The PDK used here is IHP SG13G2 with a modified .lib file: the timing, capacitance and power values were changed, while the .lef, .gds and wire RC files are unchanged. All results below are for the modified .lib, and differ from what the original PDK gives.

File: config.mk
export PLATFORM = ihp-sg13g2
export DESIGN_NAME = alu_sequencer
export DESIGN_NICKNAME = d
export VERILOG_FILES = /design/src/rtl/alu_sequencer.sv
export SDC_FILE = /design/constraint.sdc
export NUM_CORES = 1
export LEC_CHECK = 0
export CAP_MARGIN = 5
export CORE_MARGIN = 25
export CORE_UTILIZATION = 50
export DETAILED_ROUTE_END_ITERATION = 12
export DONT_BUFFER_PORTS = 1
export GPL_TIMING_DRIVEN = 0
export LIB_FILES = /design/modified/sg13g2_stdcell_typ_1p20V_25C.lib
export PLACE_DENSITY_LB_ADDON = 0.1
export SLEW_MARGIN = 40
export SYNTH_ARGS = -nofsm -noshare
export SYNTH_HDL_FRONTEND = slang
export SYNTH_SLANG_ARGS = --single-unit
export TNS_END_PERCENT = 5
File: constraint.sdc
create_clock -name clk -period 2.11 [get_ports clk]
set_input_delay 0.422 -clock clk [delete_from_list [all_inputs] [get_ports clk]]
set_output_delay 0.422 -clock clk [all_outputs]
set_load 0.005 [all_outputs]
File: src/rtl/alu_sequencer.sv
// alu_sequencer: front-panel controller that walks an 8-bit ALU through
// load A, load B and execute from a single debounced step button, and holds
// the captured ALU result for the seven-segment display path.

// Button front end: 2-FF synchronizer, stable-level debouncer and a
// one-cycle event on each accepted 0->1 transition of the debounced level.
module alu_sequencer_debounce #(
    parameter int unsigned CYCLES = 250000
) (
    input  logic clk,
    input  logic rst_n,
    input  logic btn,
    output logic rise_ev
);

    localparam int unsigned CW = (CYCLES > 1) ? $clog2(CYCLES) : 1;
    localparam logic [CW-1:0] LAST = CW'(CYCLES - 1);

    logic [1:0]    sync_q, sync_d;
    logic          level_q, level_d;
    logic [CW-1:0] cnt_q, cnt_d;

    // Synchronizer shift and candidate-level counter.
    always_comb begin
        sync_d  = {sync_q[0], btn};
        level_d = level_q;
        cnt_d   = cnt_q;
        rise_ev = 1'b0;
        if (sync_q[1] == level_q) begin
            cnt_d = '0;
        end else if (cnt_q == LAST) begin
            // The new level has now been seen for CYCLES consecutive clocks.
            level_d = sync_q[1];
            cnt_d   = '0;
            rise_ev = sync_q[1];
        end else begin
            cnt_d = cnt_q + CW'(1);
        end
    end

    // Debouncer state registers.
    always_ff @(posedge clk or negedge rst_n) begin
        if (!rst_n) begin
            sync_q  <= '0;
            level_q <= 1'b0;
            cnt_q   <= '0;
        end else begin
            sync_q  <= sync_d;
            level_q <= level_d;
            cnt_q   <= cnt_d;
        end
    end

endmodule

module alu_sequencer #(
    parameter int unsigned DEBOUNCE_CYCLES = 250000,
    parameter int unsigned ALU_LATENCY     = 1,
    parameter logic [3:0]  OP_LOAD_A       = 4'hE,
    parameter logic [3:0]  OP_LOAD_B       = 4'hF
) (
    input  logic       clk,
    input  logic       reset,
    input  logic       btn_step,
    input  logic       btn_clear,
    input  logic [7:0] sw_data,
    input  logic [3:0] sw_op,
    output logic [7:0] alu_data,
    output logic [3:0] alu_select,
    output logic       alu_perform,
    input  logic [7:0] alu_y,
    output logic [7:0] result,
    output logic [2:0] phase,
    output logic       done
);

    localparam int unsigned LW = $clog2(ALU_LATENCY + 1);
    localparam logic [LW-1:0] LAT_LOAD = LW'(ALU_LATENCY);

    typedef enum logic [2:0] {
        WAIT_A  = 3'd0,
        WAIT_B  = 3'd1,
        WAIT_OP = 3'd2,
        EXEC    = 3'd3,
        SHOW    = 3'd4
    } state_e;

    logic [1:0]    rst_sync_q, rst_sync_d;
    logic          rst_n;
    logic          step_ev;
    logic          clear_ev;

    state_e        state_q, state_d;
    logic [7:0]    alu_data_q, alu_data_d;
    logic [3:0]    alu_select_q, alu_select_d;
    logic          alu_perform_q, alu_perform_d;
    logic [7:0]    result_q, result_d;
    logic          done_q, done_d;
    logic [LW-1:0] lat_cnt_q, lat_cnt_d;

    // Reset synchronizer: assertion takes effect immediately, release is
    // aligned to clk so no flop sees reset removal near an edge.
    always_comb begin
        rst_sync_d = {rst_sync_q[0], 1'b1};
    end

    // Reset synchronizer registers.
    always_ff @(posedge clk or negedge reset) begin
        if (!reset) begin
            rst_sync_q <= '0;
        end else begin
            rst_sync_q <= rst_sync_d;
        end
    end

    assign rst_n = rst_sync_q[1];

    alu_sequencer_debounce #(
        .CYCLES (DEBOUNCE_CYCLES)
    ) u_step_db (
        .clk     (clk),
        .rst_n   (rst_n),
        .btn     (btn_step),
        .rise_ev (step_ev)
    );

    alu_sequencer_debounce #(
        .CYCLES (DEBOUNCE_CYCLES)
    ) u_clear_db (
        .clk     (clk),
        .rst_n   (rst_n),
        .btn     (btn_clear),
        .rise_ev (clear_ev)
    );

    // Next-state and command logic; clear takes priority over any step.
    always_comb begin
        state_d       = state_q;
        alu_data_d    = alu_data_q;
        alu_select_d  = alu_select_q;
        alu_perform_d = 1'b0;
        result_d      = result_q;
        done_d        = done_q;
        lat_cnt_d     = lat_cnt_q;

        if (clear_ev) begin
            state_d  = WAIT_A;
            done_d   = 1'b0;
            result_d = '0;
        end else begin
            case (state_q)
                WAIT_A: begin
                    if (step_ev) begin
                        alu_data_d    = sw_data;
                        alu_select_d  = OP_LOAD_A;
                        alu_perform_d = 1'b1;
                        state_d       = WAIT_B;
                    end
                end
                WAIT_B: begin
                    if (step_ev) begin
                        alu_data_d    = sw_data;
                        alu_select_d  = OP_LOAD_B;
                        alu_perform_d = 1'b1;
                        state_d       = WAIT_OP;
                    end
                end
                WAIT_OP: begin
                    if (step_ev) begin
                        alu_select_d  = sw_op;
                        alu_perform_d = 1'b1;
                        lat_cnt_d     = LAT_LOAD;
                        state_d       = EXEC;
                    end
                end
                EXEC: begin
                    // Counter is ALU_LATENCY in the perform cycle, so the
                    // zero cycle is exactly ALU_LATENCY cycles later.
                    if (lat_cnt_q == '0) begin
                        result_d = alu_y;
                        done_d   = 1'b1;
                        state_d  = SHOW;
                    end else begin
                        lat_cnt_d = lat_cnt_q - LW'(1);
                    end
                end
                SHOW: begin
                    if (step_ev) begin
                        done_d  = 1'b0;
                        state_d = WAIT_A;
                    end
                end
                default: begin
                    state_d = WAIT_A;
                end
            endcase
        end
    end

    // Sequencer state registers.
    always_ff @(posedge clk or negedge rst_n) begin
        if (!rst_n) begin
            state_q       <= WAIT_A;
            alu_data_q    <= '0;
            alu_select_q  <= '0;
            alu_perform_q <= 1'b0;
            result_q      <= '0;
            done_q        <= 1'b0;
            lat_cnt_q     <= '0;
        end else begin
            state_q       <= state_d;
            alu_data_q    <= alu_data_d;
            alu_select_q  <= alu_select_d;
            alu_perform_q <= alu_perform_d;
            result_q      <= result_d;
            done_q        <= done_d;
            lat_cnt_q     <= lat_cnt_d;
        end
    end

    assign alu_data    = alu_data_q;
    assign alu_select  = alu_select_q;
    assign alu_perform = alu_perform_q;
    assign result      = result_q;
    assign phase       = state_q;
    assign done        = done_q;

endmodule

File: ihp-sg13g2_excerpts/config.mk
# Some lines of ihp-sg13g2/config.mk
# The design's config.mk overrides what is set with ?=.
export DONT_USE_CELLS += \
sg13g2_lgcp_1 \
sg13g2_sighold \
sg13g2_slgcp_1 \
sg13g2_dfrbp_2
export IO_PLACER_V ?= Metal2
export IO_PLACER_H ?= Metal3
export CORE_MARGIN ?= 17.5
export PLACE_DENSITY ?= 0.65
export MIN_ROUTING_LAYER    ?= Metal2
export MAX_ROUTING_LAYER    ?= Metal5
File: ihp-sg13g2_excerpts/tech.lef
# Some lines of ihp-sg13g2/lef/sg13g2_tech.lef
LAYER Metal1
  TYPE ROUTING ;
  DIRECTION HORIZONTAL ;
  PITCH 0.42 ;
  WIDTH 0.16 ;
END Metal1
LAYER Metal2
  TYPE ROUTING ;
  DIRECTION VERTICAL ;
  PITCH 0.48 ;
  WIDTH 0.20 ;
END Metal2
LAYER Metal3
  TYPE ROUTING ;
  DIRECTION HORIZONTAL ;
  PITCH 0.42 ;
  WIDTH 0.20 ;
END Metal3
LAYER Metal4
  TYPE ROUTING ;
  DIRECTION VERTICAL ;
  PITCH 0.48 ;
  WIDTH 0.20 ;
END Metal4
LAYER Metal5
  TYPE ROUTING ;
  DIRECTION HORIZONTAL ;
  PITCH 0.42 ;
  WIDTH 0.20 ;
END Metal5
# Some lines of ihp-sg13g2/lef/sg13g2_stdcell.lef
SITE CoreSite
  CLASS CORE ;
  SIZE 0.48 BY 3.78 ;
END CoreSite
File: ihp-sg13g2_excerpts/setRC.tcl
# Some lines of ihp-sg13g2/setRC.tcl
# Resistance in kohm and capacitance in pF, per um of wire. Final timing uses extracted values instead.
set_layer_rc -layer Metal2 -resistance 2.53519E-03 -capacitance 1.69121E-04
set_layer_rc -layer Metal3 -resistance 1.54329E-03 -capacitance 1.82832E-04
set_layer_rc -layer Metal4 -resistance 6.31424E-04 -capacitance 1.66454E-04
set_layer_rc -layer Metal5 -resistance 6.84051E-04 -capacitance 8.57431E-05
set_wire_rc -signal -resistance 2.07259E-03 -capacitance 1.73072E-04
set_wire_rc -clock -resistance 2.48603E-03 -capacitance 1.44812E-04
File: ihp-sg13g2_excerpts/modified/cells.lib
/* modified .lib (not the original values) */
/* An excerpt, not the whole library; the values are the modified ones that the flow read. Cells:
   for some kinds of gate, the type with the most instances after synthesis of run 1. Some cells of
   the worst setup path after layout of run 1 are included. Delay tables are given for some arcs of
   that path, cut to the rows and columns near its slews and loads. Of an arc's conditions, only
   those that set its delay on the path are kept. Further tables are examples, with their first few
   index points only. Other cells, attributes and tables are omitted. */
/* /design/modified/sg13g2_stdcell_typ_1p20V_25C.lib (modified) */
library (sg13g2_stdcell_typ_1p20V_25C) {
  delay_model : table_lookup;
  capacitive_load_unit (1,pf);
  leakage_power_unit : "1pW";
  time_unit : "1ns";
  voltage_unit : "1V";
  nom_voltage : 1.2;
  power_lut_template (POWER_7x7ds1) {
    variable_1 : input_transition_time;
    variable_2 : total_output_net_capacitance;
  }
  lu_table_template (TIMING_DELAY_7x7ds1) {
    variable_1 : input_net_transition;
    variable_2 : total_output_net_capacitance;
  }
  power_lut_template (passive_POWER_7x1ds1) {
    variable_1 : input_transition_time;
  }
  cell (sg13g2_a21oi_1) {
    area : 9.072;
    cell_leakage_power : 163.702;
    pin (Y) {
      direction : "output";
      function : "!((A1*A2)+B1)";
      max_capacitance : 0.3;
      timing () {
        related_pin : "A1";
        timing_sense : negative_unate;
        timing_type : combinational;
        cell_rise (TIMING_DELAY_7x7ds1) {
          index_1 ("0.0186, 0.0966");
          index_2 ("0.001, 0.0234, 0.039");
          values ( \
            "0.0398737, 0.151898, 0.228426", \
            "0.0617506, 0.179488, 0.256376" \
          );
        }
      }
    }
    pin (A1) {
      direction : "input";
      capacitance : 0.00247141;
    }
    pin (A2) {
      direction : "input";
      capacitance : 0.00250058;
    }
    pin (B1) {
      direction : "input";
      capacitance : 0.0023602;
    }
  }
  cell (sg13g2_and2_1) {
    area : 9.072;
    cell_leakage_power : 233.937;
    pin (X) {
      direction : "output";
      function : "(A*B)";
      max_capacitance : 0.3;
      timing () {
        related_pin : "A";
        timing_sense : positive_unate;
        timing_type : combinational;
        cell_rise (TIMING_DELAY_7x7ds1) {
          index_1 ("0.0186, 0.0966");
          index_2 ("0.001, 0.0234");
          values ( \
            "0.053038, 0.108066", \
            "0.0787898, 0.134596" \
          );
        }
      }
    }
    pin (A) {
      direction : "input";
      capacitance : 0.00254256;
    }
    pin (B) {
      direction : "input";
      capacitance : 0.00253612;
    }
  }
  cell (sg13g2_buf_1) {
    area : 7.2576;
    cell_leakage_power : 258.142;
    pin (X) {
      direction : "output";
      function : "A";
      max_capacitance : 0.3;
    }
    pin (A) {
      direction : "input";
      capacitance : 0.00230866;
    }
  }
  cell (sg13g2_buf_4) {
    area : 14.5152;
    pin (X) {
      direction : "output";
      function : "A";
      max_capacitance : 1.2;
      timing () {
        related_pin : "A";
        timing_sense : positive_unate;
        timing_type : combinational;
        cell_fall (TIMING_DELAY_7x7ds1) {
          index_1 ("0.0966, 0.174");
          index_2 ("0.001, 0.0936, 0.156");
          values ( \
            "0.122809, 0.203018, 0.246769", \
            "0.153166, 0.23594, 0.279652" \
          );
        }
      }
    }
    pin (A) {
      direction : "input";
      capacitance : 0.00377619;
    }
  }
  cell (sg13g2_dfrbpq_1) {
    area : 48.9888;
    cell_leakage_power : 653.46;
    pin (Q) {
      direction : "output";
      function : "IQ";
      max_capacitance : 0.3;
      timing () {
        related_pin : "CLK";
        timing_sense : non_unate;
        timing_type : rising_edge;
        cell_rise (TIMING_DELAY_7x7ds1) {
          index_1 ("0.0186, 0.0966");
          index_2 ("0.001, 0.0234");
          values ( \
            "0.112545, 0.15952", \
            "0.139596, 0.186985" \
          );
        }
      }
    }
    pin (CLK) {
      direction : "input";
      capacitance : 0.00238192;
      internal_power () {
        rise_power (passive_POWER_7x1ds1) {
          index_1 ("0.0186, 0.0966");
          values ( \
            "0.0108259, 0.0104473" \
          );
        }
      }
    }
    pin (D) {
      direction : "input";
      capacitance : 0.00122087;
    }
    pin (RESET_B) {
      direction : "input";
      capacitance : 0.00437453;
    }
    ff (IQ,IQN) {
      clear : "RESET_B'";
      clocked_on : "CLK";
      next_state : "D";
    }
  }
  cell (sg13g2_inv_1) {
    area : 5.4432;
    cell_leakage_power : 105.845;
    pin (Y) {
      direction : "output";
      function : "!(A)";
      max_capacitance : 0.3;
      timing () {
        related_pin : "A";
        timing_sense : negative_unate;
        timing_type : combinational;
        cell_rise (TIMING_DELAY_7x7ds1) {
          index_1 ("0.0186, 0.0966");
          index_2 ("0.001, 0.0234, 0.039");
          values ( \
            "0.0273511, 0.112913, 0.170422", \
            "0.0529784, 0.169414, 0.229215" \
          );
        }
      }
    }
    pin (A) {
      direction : "input";
      capacitance : 0.00246601;
    }
  }
  cell (sg13g2_mux2_1) {
    area : 18.144;
    cell_leakage_power : 588.75;
    pin (X) {
      direction : "output";
      function : "(!S*A0)+(S*A1)";
      max_capacitance : 0.3;
      timing () {
        related_pin : "S";
        timing_sense : negative_unate;
        timing_type : combinational;
        when : "(A0 * !A1)";
        cell_fall (TIMING_DELAY_7x7ds1) {
          index_1 ("0.3294, 0.6408");
          index_2 ("0.001, 0.0234, 0.039");
          values ( \
            "0.208117, 0.26948, 0.303237", \
            "0.249628, 0.311012, 0.344858" \
          );
        }
      }
    }
    pin (A0) {
      direction : "input";
      capacitance : 0.00222444;
    }
    pin (A1) {
      direction : "input";
      capacitance : 0.00230769;
    }
    pin (S) {
      direction : "input";
      capacitance : 0.00404025;
    }
  }
  cell (sg13g2_nand2_1) {
    area : 7.2576;
    cell_leakage_power : 134.868;
    pin (Y) {
      direction : "output";
      function : "!(A*B)";
      max_capacitance : 0.3;
    }
    pin (A) {
      direction : "input";
      capacitance : 0.0023376;
    }
    pin (B) {
      direction : "input";
      capacitance : 0.00241228;
    }
  }
  cell (sg13g2_nand4_1) {
    area : 10.8864;
    pin (Y) {
      direction : "output";
      function : "!(A*B*C*D)";
      max_capacitance : 0.3;
      timing () {
        related_pin : "B";
        timing_sense : negative_unate;
        timing_type : combinational;
        cell_fall (TIMING_DELAY_7x7ds1) {
          index_1 ("0.0186, 0.0966, 0.174, 0.3294, 0.6408");
          index_2 ("0.001, 0.0234");
          values ( \
            "0.0876045, 0.306514", \
            "0.119439, 0.345907", \
            "0.142109, 0.383262", \
            "0.174867, 0.451198", \
            "0.220971, 0.563944" \
          );
        }
      }
    }
    pin (A) {
      direction : "input";
      capacitance : 0.00232553;
    }
    pin (B) {
      direction : "input";
      capacitance : 0.00243838;
    }
    pin (C) {
      direction : "input";
      capacitance : 0.00245355;
    }
    pin (D) {
      direction : "input";
      capacitance : 0.00242947;
    }
  }
  cell (sg13g2_nor2_1) {
    area : 7.2576;
    cell_leakage_power : 139.311;
    pin (Y) {
      direction : "output";
      function : "!(A+B)";
      max_capacitance : 0.3;
      internal_power () {
        related_pin : "B";
        rise_power (POWER_7x7ds1) {
          index_1 ("0.0186, 0.0966, 0.174");
          index_2 ("0.001, 0.0234, 0.039");
          values ( \
            "0.00180351, 0.00214083, 0.00214286", \
            "0.00173615, 0.00193633, 0.001965", \
            "0.00186057, 0.00191847, 0.00193384" \
          );
        }
      }
    }
    pin (A) {
      direction : "input";
      capacitance : 0.00364882;
    }
    pin (B) {
      direction : "input";
      capacitance : 0.00350287;
    }
  }
  cell (sg13g2_nor4_1) {
    area : 10.8864;
    pin (Y) {
      direction : "output";
      function : "!(A+B+C+D)";
      max_capacitance : 0.3;
      timing () {
        related_pin : "D";
        timing_sense : negative_unate;
        timing_type : combinational;
        cell_rise (TIMING_DELAY_7x7ds1) {
          index_1 ("0.0186, 0.0966, 0.174");
          index_2 ("0.001, 0.0234");
          values ( \
            "0.0841132, 0.402007", \
            "0.112974, 0.432069", \
            "0.13539, 0.464049" \
          );
        }
      }
    }
    pin (A) {
      direction : "input";
      capacitance : 0.0035841;
    }
    pin (B) {
      direction : "input";
      capacitance : 0.0036036;
    }
    pin (C) {
      direction : "input";
      capacitance : 0.0035668;
    }
    pin (D) {
      direction : "input";
      capacitance : 0.00339911;
    }
  }
  cell (sg13g2_nor4_2) {
    area : 21.7728;
    pin (Y) {
      direction : "output";
      function : "!(A+B+C+D)";
      max_capacitance : 0.6;
      timing () {
        related_pin : "C";
        timing_sense : negative_unate;
        timing_type : combinational;
        cell_rise (TIMING_DELAY_7x7ds1) {
          index_1 ("0.0186, 0.0966, 0.174");
          index_2 ("0.001, 0.0468, 0.078");
          values ( \
            "0.107958, 0.432477, 0.650119", \
            "0.135895, 0.463302, 0.681602", \
            "0.154674, 0.491962, 0.710544" \
          );
        }
      }
    }
    pin (A) {
      direction : "input";
      capacitance : 0.00691066;
    }
    pin (B) {
      direction : "input";
      capacitance : 0.00686059;
    }
    pin (C) {
      direction : "input";
      capacitance : 0.00680647;
    }
    pin (D) {
      direction : "input";
      capacitance : 0.00664076;
    }
  }
  cell (sg13g2_o21ai_1) {
    area : 9.072;
    cell_leakage_power : 296.338;
    pin (Y) {
      direction : "output";
      function : "!((A1+A2)*B1)";
      max_capacitance : 0.3;
      timing () {
        related_pin : "A1";
        timing_sense : negative_unate;
        timing_type : combinational;
        cell_rise (TIMING_DELAY_7x7ds1) {
          index_1 ("0.0186, 0.0966");
          index_2 ("0.001, 0.0234");
          values ( \
            "0.0608258, 0.203501", \
            "0.086767, 0.232989" \
          );
        }
      }
    }
    pin (A1) {
      direction : "input";
      capacitance : 0.00330412;
    }
    pin (A2) {
      direction : "input";
      capacitance : 0.00327379;
    }
    pin (B1) {
      direction : "input";
      capacitance : 0.00314544;
    }
  }
  cell (sg13g2_or4_1) {
    area : 14.5152;
    cell_leakage_power : 189.887;
    pin (X) {
      direction : "output";
      function : "(A+B+C+D)";
      max_capacitance : 0.3;
      timing () {
        related_pin : "A";
        timing_sense : positive_unate;
        timing_type : combinational;
        cell_rise (TIMING_DELAY_7x7ds1) {
          index_1 ("0.0186, 0.0966");
          index_2 ("0.001, 0.0234");
          values ( \
            "0.0574175, 0.116612", \
            "0.0940355, 0.1531" \
          );
        }
      }
    }
    pin (A) {
      direction : "input";
      capacitance : 0.00248434;
    }
    pin (B) {
      direction : "input";
      capacitance : 0.00239726;
    }
    pin (C) {
      direction : "input";
      capacitance : 0.00236581;
    }
    pin (D) {
      direction : "input";
      capacitance : 0.002287;
    }
  }
  cell (sg13g2_tiehi) {
    area : 7.2576;
    cell_leakage_power : 148.069;
    pin (L_HI) {
      direction : "output";
      function : "1";
    }
  }
  cell (sg13g2_xnor2_1) {
    area : 14.5152;
    cell_leakage_power : 430.435;
    pin (Y) {
      direction : "output";
      function : "!(A^B)";
      max_capacitance : 0.3;
      timing () {
        related_pin : "A";
        timing_sense : non_unate;
        timing_type : combinational;
        cell_rise (TIMING_DELAY_7x7ds1) {
          index_1 ("0.0186, 0.0966, 0.174");
          index_2 ("0.001, 0.0234, 0.039");
          values ( \
            "0.0587478, 0.201328, 0.298455", \
            "0.0884928, 0.23607, 0.333589", \
            "0.106971, 0.266076, 0.364438" \
          );
        }
      }
      internal_power () {
        related_pin : "B";
        rise_power (POWER_7x7ds1) {
          index_1 ("0.0186, 0.0966");
          index_2 ("0.001, 0.0234");
          values ( \
            "0.00564781, 0.00562434", \
            "0.0054084, 0.00552034" \
          );
        }
      }
    }
    pin (A) {
      direction : "input";
      capacitance : 0.00466609;
    }
    pin (B) {
      direction : "input";
      capacitance : 0.0042233;
    }
  }
}
(results with the modified .lib)
Yosys cells after proc, flatten, opt, wreduce, memory -nomap -nowiden
Index checks and enable logic that the tools add are counted.
{"block": "totals", "ff_bits": 70, "input_bits": 24, "elab_cells": 84}
{"block": "op_classes", "addsub": 3, "eq_ne": 17, "mux": 32, "bitwise": 3, "reduce_logical": 15}
{"op": "two-way mux 18 bit", "n": 4}
{"op": "adder 18 x 1 -> 18 bit, second input constant", "n": 2}
{"op": "== test 18 bit, second input constant", "n": 2}
{"op": "two-way mux 8 bit", "n": 3}
{"op": "two-way mux 3 bit", "n": 6}
{"op": "!= test 3 bit, second input constant", "n": 5}
{"op": "one-hot mux 3 bit (5 select lines)", "n": 1}
{"op": "two-way mux 1 bit", "n": 12}
{"op": "two-way mux 4 bit", "n": 3}
{"op": "one-hot mux 4 bit (3 select lines)", "n": 1}
{"op": "AND reduction 5 bit", "n": 2}
{"op": "AND reduction 3 bit", "n": 3}
{"op": "!= test 2 bit, second input constant", "n": 4}
{"op": "== test 3 x 2 -> 1 bit, second input constant", "n": 2}
{"op": "AND reduction 2 bit", "n": 3}
{"op": "nonzero test 3 bit", "n": 2}
{"op": "one-hot mux 1 bit (2 select lines)", "n": 2}
{"op": "nonzero test 2 bit", "n": 2}
{"op": "== test 3 x 1 -> 1 bit, second input constant", "n": 1}
{"op": "== test 3 bit, second input constant", "n": 1}
{"op": "zero test 3 bit", "n": 1}
{"op": "inverter 1 bit", "n": 3}
{"op": "OR reduction 3 bit", "n": 1}
{"op": "== test 1 bit", "n": 2}
{"op": "other kinds (2)", "n": 2}

Longest topological paths before layout
Gate-level depths: netlist of run 1.
{"block": "logic_depth", "word_depth": 6, "ltp_mapped": 7}

Modules after synthesis
A second synthesis of run 1 with hierarchy kept.
{"block": "hier_totals", "hier_cells": 318, "area_unflattened_um2": 5994.7}
{"module": "alu_sequencer_debounce", "n_inst": 2, "cells_each": 105, "area_per_inst_um2": 1870.6}
{"module": "alu_sequencer", "n_inst": 1, "cells_each": 108, "area_per_inst_um2": 2253.4}

Worst setup path after synthesis of run 1
OpenSTA, ideal clock, no wires.
{"block": "synth_timing", "path_type": "register to register", "start": "register u_step_db.cnt_q[0]", "end": "register alu_data_q[0] (netlist: alu_data[0])", "setup_ns": 0.087, "t_arrival_ns": 1.419, "required_time_ns": 2.023, "slack_ns": 0.604, "path_stages_with_launch": 8, "n_path_buf": 2, "period_less_slack_ns": 1.506, "path_cell_list": "dfrbpq_1 nand4_1 buf_4 nor4_2 nand4_1 buf_4 nor4_2 mux2_1"}
{"block": "synth_via", "elab_chain_len": 4}
{"item": "start: declaration", "line_no": "21", "rtl": "logic [CW-1:0] cnt_q, cnt_d;"}
{"item": "start signal: assignment", "line_no": "50", "rtl": "cnt_q <= cnt_d;"}
{"item": "== test 18 bit", "line_no": "31", "rtl": "end else if (cnt_q == LAST) begin"}
{"item": "two-way mux 1 bit", "line_no": "31"}
{"item": "two-way mux 1 bit", "line_no": "29", "rtl": "if (sync_q[1] == level_q) begin"}
{"item": "AND reduction 3 bit (no line)"}
{"item": "end signal: assignment", "line_no": "212", "rtl": "alu_data_q <= alu_data_d;"}
{"item": "end: declaration", "line_no": "94", "rtl": "logic [7:0] alu_data_q, alu_data_d;"}
No other way between the ends.
A chain may end at the register's enable or synchronous reset.

Worst setup path in the final report of run 1
{"block": "layout_timing", "start": "register u_step_db.cnt_q[0]", "end": "register alu_select_q[1] (netlist: alu_select[1])"}
{"block": "layout_via", "elab_chain_len": 5}
{"item": "== test 18 bit (*)", "line_no": "31"}
{"item": "two-way mux 1 bit (*)", "line_no": "31"}
{"item": "two-way mux 1 bit (*)", "line_no": "29"}
{"item": "!= test 2 bit (no line)"}
{"item": "AND reduction 5 bit (no line) (*)"}
{"item": "end signal: assignment", "line_no": "213", "rtl": "alu_select_q <= alu_select_d;"}
{"item": "end: declaration", "line_no": "95", "rtl": "logic [3:0] alu_select_q, alu_select_d;"}
Every way passes the cells marked *; elsewhere a longest branch is shown, timed or not.

The excerpt's cells in the synthesized netlist of run 1
{"lib_cell": "dfrbpq_1", "n": 70, "total_area_um2": 3429.2}
{"lib_cell": "nor2_1", "n": 43, "total_area_um2": 312.1}
{"lib_cell": "nand2_1", "n": 27, "total_area_um2": 196.0}
{"lib_cell": "xnor2_1", "n": 19, "total_area_um2": 275.8}
{"lib_cell": "mux2_1", "n": 12, "total_area_um2": 217.7}
{"lib_cell": "a21oi_1", "n": 12, "total_area_um2": 108.9}
{"lib_cell": "inv_1", "n": 11, "total_area_um2": 59.9}
{"lib_cell": "nand4_1", "n": 9, "total_area_um2": 98.0}
{"lib_cell": "and2_1", "n": 8, "total_area_um2": 72.6}
{"lib_cell": "buf_1", "n": 7, "total_area_um2": 50.8}
{"lib_cell": "nor4_1", "n": 5, "total_area_um2": 54.4}
{"lib_cell": "nor4_2", "n": 4, "total_area_um2": 87.1}
{"lib_cell": "o21ai_1", "n": 4, "total_area_um2": 36.3}
{"lib_cell": "buf_4", "n": 2, "total_area_um2": 29.0}
{"lib_cell": "or4_1", "n": 2, "total_area_um2": 29.0}
{"lib_cell": "tiehi", "n": 1, "total_area_um2": 7.3}
{"lib_cell": "other types (8)", "n": 67, "total_area_um2": 747.5}
{"lib_cell": "total", "n": 303, "total_area_um2": 5811.4}

Cell delays on the worst setup path of the routed design of run 1
Loads are pin plus wire capacitance. Wire resistance can move a delay away from a plain table lookup.
{"block": "layout_path_start", "path_type": "register to register", "launch_clock_arrival_ns": 0.4201}
{"lib_cell": "dfrbpq_1", "arc": "CLK to Q", "edge_in_out": "rise to rise", "wire_delay_in_ns": 0.0000, "input_transition_ns": 0.0416, "load_pF": 0.0195, "arc_delay_ns": 0.1594}
{"lib_cell": "nand4_1", "arc": "B to Y", "edge_in_out": "rise to fall", "wire_delay_in_ns": 0.0001, "input_transition_ns": 0.0625, "load_pF": 0.0043, "arc_delay_ns": 0.1387}
{"lib_cell": "buf_4", "arc": "A to X", "edge_in_out": "fall to fall", "wire_delay_in_ns": 0.0000, "input_transition_ns": 0.1106, "load_pF": 0.0369, "arc_delay_ns": 0.1593}
{"lib_cell": "nor4_2", "arc": "C to Y", "edge_in_out": "fall to rise", "wire_delay_in_ns": 0.0006, "input_transition_ns": 0.0539, "load_pF": 0.0130, "arc_delay_ns": 0.2058}
{"lib_cell": "nand4_1", "arc": "B to Y", "edge_in_out": "rise to fall", "wire_delay_in_ns": 0.0002, "input_transition_ns": 0.1968, "load_pF": 0.0048, "arc_delay_ns": 0.1887}
{"lib_cell": "buf_4", "arc": "A to X", "edge_in_out": "fall to fall", "wire_delay_in_ns": 0.0000, "input_transition_ns": 0.1402, "load_pF": 0.0081, "arc_delay_ns": 0.1462}
{"lib_cell": "buf_1", "arc": "A to X", "edge_in_out": "fall to fall", "wire_delay_in_ns": 0.0001, "input_transition_ns": 0.0323, "load_pF": 0.0416, "arc_delay_ns": 0.1897}
{"lib_cell": "nor4_1", "arc": "D to Y", "edge_in_out": "fall to rise", "wire_delay_in_ns": 0.0006, "input_transition_ns": 0.1639, "load_pF": 0.0156, "arc_delay_ns": 0.3456}
{"lib_cell": "mux2_1", "arc": "S to X", "edge_in_out": "rise to fall", "wire_delay_in_ns": 0.0002, "input_transition_ns": 0.3717, "load_pF": 0.0019, "arc_delay_ns": 0.2161}
{"block": "layout_path_end", "t_arrival_ns": 2.1714, "required_time_ns": 2.4478, "slack_ns": 0.2764}

(results with the modified .lib)
==> qor_table.md, run 1 <==
| Group | Metric | This run |
|---|---|---|
| outcome | Run status | finished, violations left |
| outcome | Violated checks | fanout limit |
| synthesis | Count of yosys warnings during synthesis | 1 |
| routing | Wire length on Metal3 | 4.73 mm |
| critical path | R2R cell count | 8 |
| timing | Highest achievable clock rate | 545 MHz |
| synthesis | Synth Area per Inst | 19.2 sq um |
| timing | Clock tree skew after final layout | 0.00279 ns |
| floorplan | Core box area | 11300 sq um |
| routing | Count of vias placed by the detailed router | 2140 |
| timing | Final Hold Fails | 0 |
| timing | Tightest Pin Transition | 0.433 ns |
| power and ir drop | Peak supply drop | 0.00275 V |
| synthesis | Post-synth net total | 327 |
| floorplan | Die Area | 24900 sq um |
| power and ir drop | Leakage power of the design | 0.807 uW |
| synthesis | Cell type with the largest total area after synthesis | sg13g2_dfrbpq_1 |
| critical path | Peak fanout along the critical path | 8 |
| cells and area | Area growth from synthesis to final layout | 11.0% |
| routing | Number of vias per cell | 6.08 |
| synthesis | Yosys cell types | 24 |
| routing | Overall routed net length | 9.03 mm |
| synthesis | Most instantiated flip-flop cell in the synthesis netlist | sg13g2_dfrbpq_1 |
| grt | Number of global-route vias before repair | 2338 |
| routing | 1st-iter DRT viols | 111 |
| routing | Routed length on Metal2 | 4.24 mm |
| clocking | Clock Sink Count | 70 |
| hold path | Tightest Hold Check Type | in2async |
| synthesis | Area fraction of the dominant cell type after synthesis | 59.0% |
| flow run | MaxCap Viol Count | 0 |
| routing | Uppermost layer routed | Metal4 |
| timing | Slew HR | 82.7% |
| critical path | Classification of the worst setup path | reg2reg |
| clocking | Clock Path Buffers | 2 |
| timing | Final setup viols | 0 |
| cells and area | Antenna diodes | 0 |
| synthesis | Portion of the post-synthesis area used by sequential elements | 59.0% |
| timing | Crit path time final | 1.83 ns |
| timing | Setup repair after global routing missed its margin | false |
| clocking | Post-CTS clock slew at the launch and capture registers of the worst setup and hold paths | 0.04 ns |
| cells and area | Final core area utilization | 57.0% |
| cells and area | Fill cell instance count of the final layout | 584 |
| floorplan | Core Rows | 28 |
| routing | Sum of Metal4 wire segment lengths after detailed routing | 51 um |
| timing | Number of max-slew violations in the final report | 0 |
| place | Port bufs | 0 |
| clocking | Clock buffers created by TritonCTS | 17 |
| synthesis | Number of flip-flops and latches in the synthesized netlist | 70 |
| place | Final Wtd Congestion | 0.495 |
| floorplan | Initial Util | 51.3% |
| cells and area | Post-layout nets | 368 |
| place | Total half-perimeter wirelength after legalization and detailed placement | 6.85 mm |
| routing | WL/cell | 25.6 um |
| grt | Remaining global-route overflow | 0 |
| synthesis | Top area cells in the synthesized netlist | sg13g2_dfrbpq_1, sg13g2_nor2_1, sg13g2_xnor2_1, sg13g2_xor2_1, sg13g2_mux2_1 |
| floorplan | Height of the die | 158 um |
| critical path | Required time at the endpoint of the critical path | 2.45 ns |
| critical path | WP data arrival | 2.17 ns |
| grt | Pin count of the biggest net entering global routing | 17 |
| timing | Total negative setup slack | 0 ns |
| routing | Detailed-router iteration count before antenna repair | 4 |
| synthesis | Number of standard cells after synthesis | 303 |
| clocking | CTS tree | built |
| clocking | Buffer type at the clock tree root | sg13g2_buf_4 |
| floorplan | Die X-Extent | 158 um |
| synthesis | Synthesized cell area | 5810 sq um |
| grt | Wire length of the first global-routing pass | 14.7 mm |
| grt | Number of antenna violations at the first check in global routing | 0 |
| critical path | Worst Setup End Kind | register |
| clocking | Insertion delay to the later sink of the worst-skew pair | 0.42 ns |
| cells and area | Share of final-layout standard cells stronger than drive strength 1 | 6.82% |
| clocking | Maximum level of the CTS H-tree | 4 |
| clocking | Number of gates resized after cts | 0 |
| grt | All-Layer GR Usage | 5.35% |
| routing | Drt drc | 0 |
| floorplan | Number of tapcells | 0 |
| floorplan | Top-level port count | 49 |
| timing | Share of the clock period used by the worst path | 86.9% |
| timing | Max-fanout violation count | 1 |
| routing | Number of nets still failing antenna checks after routing | 0 |
| timing | Minimum hold slack | 0.0682 ns |
| power and ir drop | Power density of the placed cells | 406 nW/um^2 |
| critical path | Worst setup SP type | register |
## path summary, 6_finish.rpt
check | to | slack (ns) | startpoint
setup reg to reg | alu_select[1] | 0.28 | u_step_db.cnt_q[0]
max in group asynchronous | u_step_db.cnt_q[10] | 0.86 | rst_sync_q[1]
hold / removal | rst_sync_q[0] | 0.07 | reset
setup / recovery | alu_select[1] | 0.28 | u_step_db.cnt_q[0]
min in group clk | result[2] | 0.09 | alu_y[2]
hold reg to reg | u_clear_db.sync_q[1] | 0.14 | u_clear_db.sync_q[0]
## cell families after synthesis
family / after synthesis / synth area share, %
and+or+nand+nor: 146 / 22.9
xor gates and xnor gates: 36 / 8.99
other: 1 / 0.125
buffers and inverters: 20 / 2.40
muxes: 12 / 3.75
AOI/OAI and AO/OA: 18 / 2.87
DFF: 70 / 59.0
## timing repair
item,CTS,global route
setup endpoints to repair,0,8
hold buffers,0,2
setup buffers,0,1
hold endpoints to repair,0,2
## placed cells by master (no fill, tap or decap)
| cell | instances |
|---|---|
| sg13g2_a21oi_1 | 12 |
| sg13g2_a22oi_1 | 2 |
| sg13g2_and2_1 | 8 |
| sg13g2_and3_1 | 6 |
| sg13g2_and4_1 | 4 |
| sg13g2_buf_1 | 26 |
| sg13g2_buf_4 | 3 |
| sg13g2_buf_8 | 17 |
| sg13g2_dfrbpq_1 | 70 |
| sg13g2_dlygate4sd3_1 | 2 |
| sg13g2_inv_1 | 21 |
| sg13g2_mux2_1 | 12 |
| sg13g2_nand2_1 | 27 |
| sg13g2_nand2b_1 | 17 |
| sg13g2_nand3_1 | 9 |
| sg13g2_nand4_1 | 9 |
| sg13g2_nor2_1 | 43 |
| sg13g2_nor2b_1 | 5 |
| sg13g2_nor3_1 | 7 |
| sg13g2_nor4_1 | 5 |
| sg13g2_nor4_2 | 4 |
| sg13g2_o21ai_1 | 4 |
| sg13g2_or4_1 | 2 |
| sg13g2_tiehi | 1 |
| sg13g2_xnor2_1 | 19 |
| sg13g2_xor2_1 | 17 |
## registers in the layout (all words and copies together), names as in the netlist
register / cells
u_step_db.cnt_q: 18
alu_select: 4
u_step_db.level_q: 1
phase: 3
done: 1
rst_sync_q: 2
u_step_db.sync_q: 2
alu_perform: 1
result: 8
u_clear_db.sync_q: 2
alu_data: 8
lat_cnt_q: 1
u_clear_db.cnt_q: 18
u_clear_db.level_q: 1
## routing by layer
layer	track usage, %	vias to the layer above
Metal4	0	0
Metal5	0	-
Metal3	9.38	16
Metal2	12.3	964
Metal1	-	1160
## cells in the mapped netlist (5+ instances only)
master,instances
sg13g2_xor2_1,17
sg13g2_buf_1,7
sg13g2_nand2_1,27
sg13g2_dfrbpq_1,70
sg13g2_a21oi_1,12
sg13g2_nand2b_1,17
sg13g2_nor2_1,43
sg13g2_mux2_1,12
sg13g2_inv_1,11
sg13g2_nor3_1,7
sg13g2_and3_1,6
sg13g2_nor2b_1,5
sg13g2_and2_1,8
sg13g2_xnor2_1,19
sg13g2_nor4_1,5
sg13g2_nand3_1,9
sg13g2_nand4_1,9
## per-stage QoR
stage               setup WS [ns]  area, sq um  power (uW)  std cells
floorplan                   0.604         5810        1790        303
global placement            0.312         5810        1800        303
detailed placement          0.109         5950        1810        322
CTS                        0.0965         6400        2640        349
global route               0.0735         6450        2700        352
finish                      0.276         6450        2620        352
## report_power, final
part	total (uW)	internal (uW)	switching, uW
clock network	832	493	338
logic	39.5	10.9	28.5
registers	1750	1740	6.58
## critical path, cell delays in order (launching register included)
cell             delay, ns
sg13g2_dfrbpq_1       0.16
sg13g2_nand4_1        0.14
sg13g2_buf_4          0.16
sg13g2_nor4_2         0.21
sg13g2_nand4_1        0.19
sg13g2_buf_4          0.15
sg13g2_buf_1          0.19
sg13g2_nor4_1         0.35
sg13g2_mux2_1         0.22
## final cells by class
type                       instances  area [sq um]  area share [%]
multi-input combinational        212          2240            34.6
tie                                1          7.26           0.112
timing repair buffer              22           194            3.01
clock buffer                      17           392            6.07
buffer                             9          79.8            1.24
inverter                          11          59.9           0.928
sequential                        70          3430            53.1
clock inverter                    10          54.4           0.844
(Power assumes the default switching activity.)
==> inputs of run 2 (changes only) <==
--- a/config.mk
+++ b/config.mk
@@ -8,6 +8,7 @@
 export CAP_MARGIN = 5
 export CORE_MARGIN = 25
 export CORE_UTILIZATION = 50
+export CTS_BUF_LIST = sg13g2_buf_16
 export DETAILED_ROUTE_END_ITERATION = 12
 export DONT_BUFFER_PORTS = 1
 export GPL_TIMING_DRIVEN = 0
==> constraint.sdc (replaced) <==
create_clock -name clk -period 1.7 [get_ports clk]
set_input_delay 0.34 -clock clk [delete_from_list [all_inputs] [get_ports clk]]
set_output_delay 0.34 -clock clk [all_outputs]
set_load 0.005 [all_outputs]
(results with the modified .lib)
==> run 2 against run 1 <==
The flow still finishes with violations (fanout limit); design area rose by 6.7%; critical path depth rose by 1; die area did not move; maximum frequency rose by 15%; flip-flop and latch count did not move; clock-buffer cell count did not move; via count rose by 1.4%; global-route usage rose by 0.077 points; final cell count rose by 0.28%; largest cell class unchanged; largest power group unchanged.
==> qor_table.md, run 2 (synthesis results as in run 1) <==
| Group | Metric | This run |
|---|---|---|
| grt | Wire length of the first global-routing pass | 14.9 mm |
| routing | Drt drc | 0 |
| clocking | Clock Sink Count | 70 |
| grt | Pin count of the biggest net entering global routing | 17 |
| timing | Total negative setup slack | 0 ns |
| cells and area | Design Area, Final | 6880 sq um |
| critical path | Classification of the worst setup path | reg2reg |
| cells and area | Most common cell after layout, fill and taps aside | sg13g2_dfrbpq_1 |
| critical path | Top Family by Delay on Critical Path | simple AND/OR/NAND/NOR gates |
| clocking | Maximum level of the CTS H-tree | 4 |
| timing | Setup repair after global routing missed its margin | false |
| floorplan | Core box area | 11300 sq um |
| timing | Highest achievable clock rate | 628 MHz |
| power and ir drop | Peak supply drop | 0.00509 V |
| critical path | Worst Setup End Kind | register |
| timing | Final Hold Fails | 0 |
| cells and area | Commonest cells after routing, fill and taps aside | sg13g2_dfrbpq_1, sg13g2_nor2_1, sg13g2_nand2_1, sg13g2_buf_1, sg13g2_inv_1 |
| routing | Number of nets still failing antenna checks after routing | 0 |
| clocking | Clock Path Buffers | 2 |
| floorplan | Core Rows | 28 |
| critical path | Cell breakdown of the critical path | nand4_1 > buf_4 > nor4_2 > nand4_1 > buf_4 > buf_8 > nor4_2 > buf_8 > mux2_1 |
| timing | Clock tree skew after final layout | 0.00540 ns |
| timing | Number of max-slew violations in the final report | 0 |
| cells and area | Count of non-filler cells in the finished layout | 353 |
| grt | Number of antenna violations at the first check in global routing | 0 |
| outcome | Run status | finished, violations left |
| clocking | CTS tree | built |
| critical path | Required time at the endpoint of the critical path | 1.89 ns |
| clocking | Insertion delay to the later sink of the worst-skew pair | 0.27 ns |
| power and ir drop | Power density of the placed cells | 579 nW/um^2 |
| place | Port bufs | 0 |
| timing | Final setup viols | 0 |
| place | Total placed cells including tap cells | 322 |
| clocking | Clock buffers created by TritonCTS | 17 |
| place | Instance area at placement | 5950 sq um |
| critical path | Cell type of the slowest stage on the worst timing path | sg13g2_nor4_2 |
| cells and area | Share of final-layout standard cells stronger than drive strength 1 | 8.78% |
| cells and area | Combined area of the multi-input logic cells | 2280 sq um |
| place | Final Wtd Congestion | 0.495 |
| routing | Count of vias placed by the detailed router | 2170 |
| floorplan | Number of tapcells | 0 |
| cells and area | Antenna diodes | 0 |
| timing | Slew HR | 88.3% |
| critical path | Stage delay of the slowest cell on the critical path | 0.18 ns |
| routing | 1st-iter DRT viols | 68 |
| floorplan | Top-level port count | 49 |
| outcome | Violated checks | fanout limit |
| timing | Max-fanout violation count | 1 |
| timing | Share of the clock period used by the worst path | 93.6% |
| routing | Number of vias per cell | 6.15 |
| hold path | Tightest Hold Check Type | in2reg |
| cells and area | Area growth from synthesis to final layout | 18.5% |
| floorplan | Die Area | 24900 sq um |
| power and ir drop | Leakage power of the design | 0.772 uW |
| flow run | MaxCap Viol Count | 0 |
| timing | Tightest Pin Transition | 0.294 ns |
| routing | Overall routed net length | 9.31 mm |
| floorplan | Height of the die | 158 um |
| cells and area | Sequential cell area in the final layout | 3430 sq um |
| timing | Minimum hold slack | 0.0908 ns |
| place | Total half-perimeter wirelength after legalization and detailed placement | 6.85 mm |
| critical path | WP data arrival | 1.78 ns |
| critical path | Number of buffers and inverters on the critical path | 4 |
| cells and area | Largest registers ranked by flip-flop count | u_clear_db.cnt_q: 18 flops, u_step_db.cnt_q: 18 flops |
| clocking | Post-CTS clock slew at the launch and capture registers of the worst setup and hold paths | 0.03 ns |
| timing | Crit path time final | 1.59 ns |
| routing | WL/cell | 26.4 um |
| place | Pre-CTS worst setup slack | -0.301 ns |
| critical path | Peak fanout along the critical path | 8 |
| floorplan | Initial Util | 51.3% |
| grt | Number of global-route vias before repair | 2346 |
| timing | Smallest setup slack after layout | 0.108 ns |
| critical path | Worst setup SP type | register |
| grt | All-Layer GR Usage | 5.43% |
| floorplan | Die X-Extent | 158 um |
| cells and area | Post-layout nets | 369 |
| clocking | Buffer type at the clock tree root | sg13g2_buf_16 |
| clocking | Quantity of hold-fixing buffers added after cts | 0 |
| cells and area | Fill cell instance count of the final layout | 538 |
| routing | Detailed-router iteration count before antenna repair | 4 |
| grt | Remaining global-route overflow | 0 |
-- run 2: final timing paths --
kind                                      start                   end  slack [ns]  cells past startpoint
setup / recovery             u_step_db.cnt_q[1]           alu_data[0]        0.11                      9
hold / removal                        btn_clear  u_clear_db.sync_q[0]        0.09                      0
setup reg to reg             u_step_db.cnt_q[1]           alu_data[0]        0.11                      9
hold reg to reg            u_clear_db.sync_q[0]  u_clear_db.sync_q[1]        0.14                      0
max in group asynchronous         rst_sync_q[1]    u_step_db.cnt_q[9]        0.46                      4
min in group asynchronous                 reset         rst_sync_q[1]        0.14                      0
-- run 2: layout make-up --
class | instances | area share, %
Buffer | 9 | 1.16
Clock buffer | 17 | 11.2
Clock inverter | 10 | 0.791
Inverter | 11 | 0.870
Multi-Input combinational cell | 212 | 33.1
Sequential cell | 70 | 49.8
Tie cell | 1 | 0.105
Timing Repair Buffer | 23 | 2.93
-- run 2: power by group --
group	total [uW]	internal, uW	switching (uW)
clock network	1760	1220	543
logic	46.9	11.5	35.4
registers	2180	2170	8.27
-- run 2: repair_timing --
item	in CTS	in global routing
setup buffers	4	0
resized for setup	3	5
pin swaps	4	2
endpoints found under the setup margin	11	16
endpoints found under the hold margin	0	0
-- run 2: routing by layer --
| metal | vias up | wire [um] | GRT usage (%) |
|---|---|---|---|
| Metal5 | - | 0 | 0 |
| Metal4 | 0 | 38 | 0 |
| Metal3 | 15 | 4840 | 9.50 |
| Metal2 | 993 | 4420 | 12.5 |
| Metal1 | 1162 | - | - |
-- run 2: per-stage QoR --
stage          utilization [%]  total power [uW]
2_1_floorplan                -              2220
3_3_place_gp              51.3              2240
3_5_place_dp              52.5              2240
4_1_cts                   60.4              4010
5_1_grt                   60.8              4090
6_report                  60.8              3990
==> inputs of run 3 (changes only) <==
--- a/config.mk
+++ b/config.mk
@@ -6,9 +6,8 @@
 export NUM_CORES = 1
 export LEC_CHECK = 0
 export CAP_MARGIN = 5
-export CORE_MARGIN = 25
 export CORE_UTILIZATION = 50
-export CTS_BUF_LIST = sg13g2_buf_16
+export CTS_BUF_LIST = sg13g2_buf_8
 export DETAILED_ROUTE_END_ITERATION = 12
 export DONT_BUFFER_PORTS = 1
 export GPL_TIMING_DRIVEN = 0
(results with the modified .lib)
==> run 3 against run 2 <==
The flow still finishes with violations (fanout limit); design area is 5.3% lower; non-clock buffer count grew 2; register-to-register slack got worse by 0.04 ns; hold slack worse by 0.016 ns; critical path type unchanged; flip-flop and latch count unchanged.
==> qor_table.md, run 3 (synthesis results as in run 1) <==
| Group | Metric | This run |
|---|---|---|
| timing | Final setup viols | 0 |
| timing | Total negative setup slack | 0 ns |
| critical path | Peak fanout along the critical path | 8 |
| routing | Number of vias per cell | 6.07 |
| clocking | Clock buffers created by TritonCTS | 17 |
| grt | Pin count of the biggest net entering global routing | 17 |
| routing | Detailed-router iteration count before antenna repair | 4 |
| cells and area | Commonest cells after routing, fill and taps aside | sg13g2_dfrbpq_1, sg13g2_nor2_1, sg13g2_buf_1 |
| clocking | Quantity of hold-fixing buffers added after cts | 0 |
| critical path | Classification of the worst setup path | reg2reg |
| clocking | Clock Sink Count | 70 |
| clocking | Maximum level of the CTS H-tree | 4 |
| clocking | Buffer type at the clock tree root | sg13g2_buf_8 |
| power and ir drop | Peak supply drop | 0.00437 V |
| timing | Final Hold Fails | 0 |
| cells and area | Most common cell after layout, fill and taps aside | sg13g2_dfrbpq_1 |
| timing | Number of max-slew violations in the final report | 0 |
| routing | Number of nets still failing antenna checks after routing | 0 |
| power and ir drop | Net Sw Frac | 14.5% |
| power and ir drop | Leakage power of the design | 0.797 uW |
| grt | Number of global-route vias before repair | 2305 |
| floorplan | Number of tapcells | 0 |
| power and ir drop | Power dissipated by switching net loads | 474 uW |
| routing | Sum of Metal4 wire segment lengths after detailed routing | 72 um |
| floorplan | Core box area | 11400 sq um |
| power and ir drop | Cell internal power dissipation | 2800 uW |
| grt | Remaining global-route overflow | 0 |
| timing | Clock tree skew after final layout | 0.00265 ns |
| flow run | MaxCap Viol Count | 0 |
| critical path | FF-to-FF Start | u_step_db.cnt_q[3] |
| clocking | Clock Path Buffers | 2 |
| timing | Share of the clock period used by the worst path | 96.0% |
| routing | Count of vias placed by the detailed router | 2155 |
| clocking | Post-CTS clock slew at the launch and capture registers of the worst setup and hold paths | 0.04 ns |
| timing | Tightest Pin Transition | 0.339 ns |
| outcome | Run status | finished, violations left |
| place | Total placed cells including tap cells | 322 |
| power and ir drop | Register share of total power | 66.4% |
| critical path | Worst setup SP type | register |
| critical path | Number of buffers and inverters on the critical path | 4 |
| grt | Wire length of the first global-routing pass | 14.3 mm |
| clocking | Insertion delay to the later sink of the worst-skew pair | 0.28 ns |
| floorplan | Core Rows | 28 |
| routing | Routed length on Metal2 | 4.21 mm |
| clocking | CTS tree | built |
| routing | WL/cell | 24.5 um |
| floorplan | Die X-Extent | 143 um |
| cells and area | Antenna diodes | 0 |
| place | Final Wtd Congestion | 0.459 |
| routing | Overall routed net length | 8.69 mm |
| place | Total half-perimeter wirelength after legalization and detailed placement | 6.39 mm |
| critical path | Cell breakdown of the critical path | nand4_1 > buf_4 > nor4_2 > nand4_1 > buf_4 > buf_8 > nor4_2 > buf_8 > mux2_1 |
| critical path | Required time at the endpoint of the critical path | 1.90 ns |
| floorplan | Top-level port count | 49 |
| floorplan | Height of the die | 143 um |
| critical path | Top Family by Delay on Critical Path | simple AND/OR/NAND/NOR gates |
| timing | Slew HR | 86.5% |
| timing | Setup repair after global routing missed its margin | true |
| critical path | Stage delay of the slowest cell on the critical path | 0.19 ns |
| timing | Max-fanout violation count | 1 |
| cells and area | Area growth from synthesis to final layout | 12.2% |
| routing | 1st-iter DRT viols | 66 |
| critical path | WP data arrival | 1.83 ns |
| floorplan | Initial Util | 51.1% |
| grt | All-Layer GR Usage | 6.24% |
| critical path | Launching element of the worst setup path | u_step_db.cnt_q[3] |
| power and ir drop | Clock power share | 32.2% |
| cells and area | Post-layout nets | 371 |
| cells and area | Count of non-filler cells in the finished layout | 355 |
| power and ir drop | Fraction of power consumed by combinational cells | 1.4% |
| timing | Crit path time final | 1.63 ns |
| hold path | Tightest Hold Check Type | in2reg |
| grt | Number of antenna violations at the first check in global routing | 0 |
| outcome | Violated checks | fanout limit |
| hold path | Hold_sp | btn_clear |
| timing | Highest achievable clock rate | 613 MHz |
| power and ir drop | Power density of the placed cells | 502 nW/um^2 |
| routing | Drt drc | 0 |
| critical path | Cell type of the slowest stage on the worst timing path | sg13g2_nor4_2 |
| place | Port bufs | 0 |
| critical path | Worst Setup End Kind | register |
| routing | Wire length on Metal3 | 4.41 mm |
| cells and area | Share of final-layout standard cells stronger than drive strength 1 | 9.01% |
| cells and area | Largest registers ranked by flip-flop count | u_clear_db.cnt_q: 18 flops, u_step_db.cnt_q: 18 flops |
| floorplan | Die Area | 20400 sq um |
## run 3: cell count changes in the layout (fill, tap and decap cells not counted)
cell / previous run / this run
sg13g2_nor4_2: 8 / 7
sg13g2_dfrbpq_2: 1 / 3
sg13g2_buf_8: 2 / 19
sg13g2_buf_16: 17 / 0
sg13g2_dfrbpq_1: 69 / 67
sg13g2_buf_1: 27 / 29
sg13g2_nor4_1: 1 / 2
## run 3: through the flow
stage          hold WS (ns)  util, %  setup WS [ns]  power, uW  area (sq um)
2_1_floorplan         0.131        -          0.194       2220          5810
3_3_place_gp          0.131     51.1        -0.0471       2240          5810
3_5_place_dp          0.131     52.3         -0.252       2240          5950
4_1_cts              0.0631     56.6        0.00933       3290          6440
5_1_grt              0.0454     57.3        -0.0400       3370          6520
6_report             0.0745     57.3         0.0679       3270          6520
## run 3: final cells by class
type,instances,area [sq um]
Fill cell,596,4860
Sequential cell,70,3430
Multi-Input combinational cell,212,2270
Clock buffer,17,401
Timing Repair Buffer,25,216
Buffer,9,79.8
Inverter,11,59.9
Clock inverter,10,54.4
Tie cell,1,7.26
## run 3: power groups by stage
stage	logic [uW]	registers [uW]	clock network [uW]
after CTS	48.1	2170	1070
after floorplan	17.9	2210	0
final	46.1	2170	1050
after global placement	22.4	2220	0
after detailed placement	47.9	2200	0
after global routing	53.9	2170	1150
## run 3: path summary, 6_finish.rpt
check / endpoint / slack (ns) / cells after the start
worst min-delay path: u_clear_db.sync_q[0] / 0.07 / 0
worst max-delay path: alu_data[0] / 0.07 / 9
worst min register to register: rst_sync_q[1] / 0.14 / 0
max in group asynchronous: alu_data[3] / 0.54 / 4
min in group asynchronous: rst_sync_q[1] / 0.12 / 0
worst max register to register: alu_data[0] / 0.07 / 9
## run 3: layer usage
metal,part of all wire [%],vias to the layer above,GRT usage [%]
Metal5,0,-,0
Metal4,0.83,0,0
Metal3,51,20,10.8
Metal2,48,977,14.6
Metal1,-,1158,-
## run 3: what timing repair did
item / CTS / global route
endpoints found under the setup margin: 11 / 16
setup buffers: 1 / 5
pin swaps: 3 / 5
cloned: 0 / 0
gates resized for setup: 2 / 7
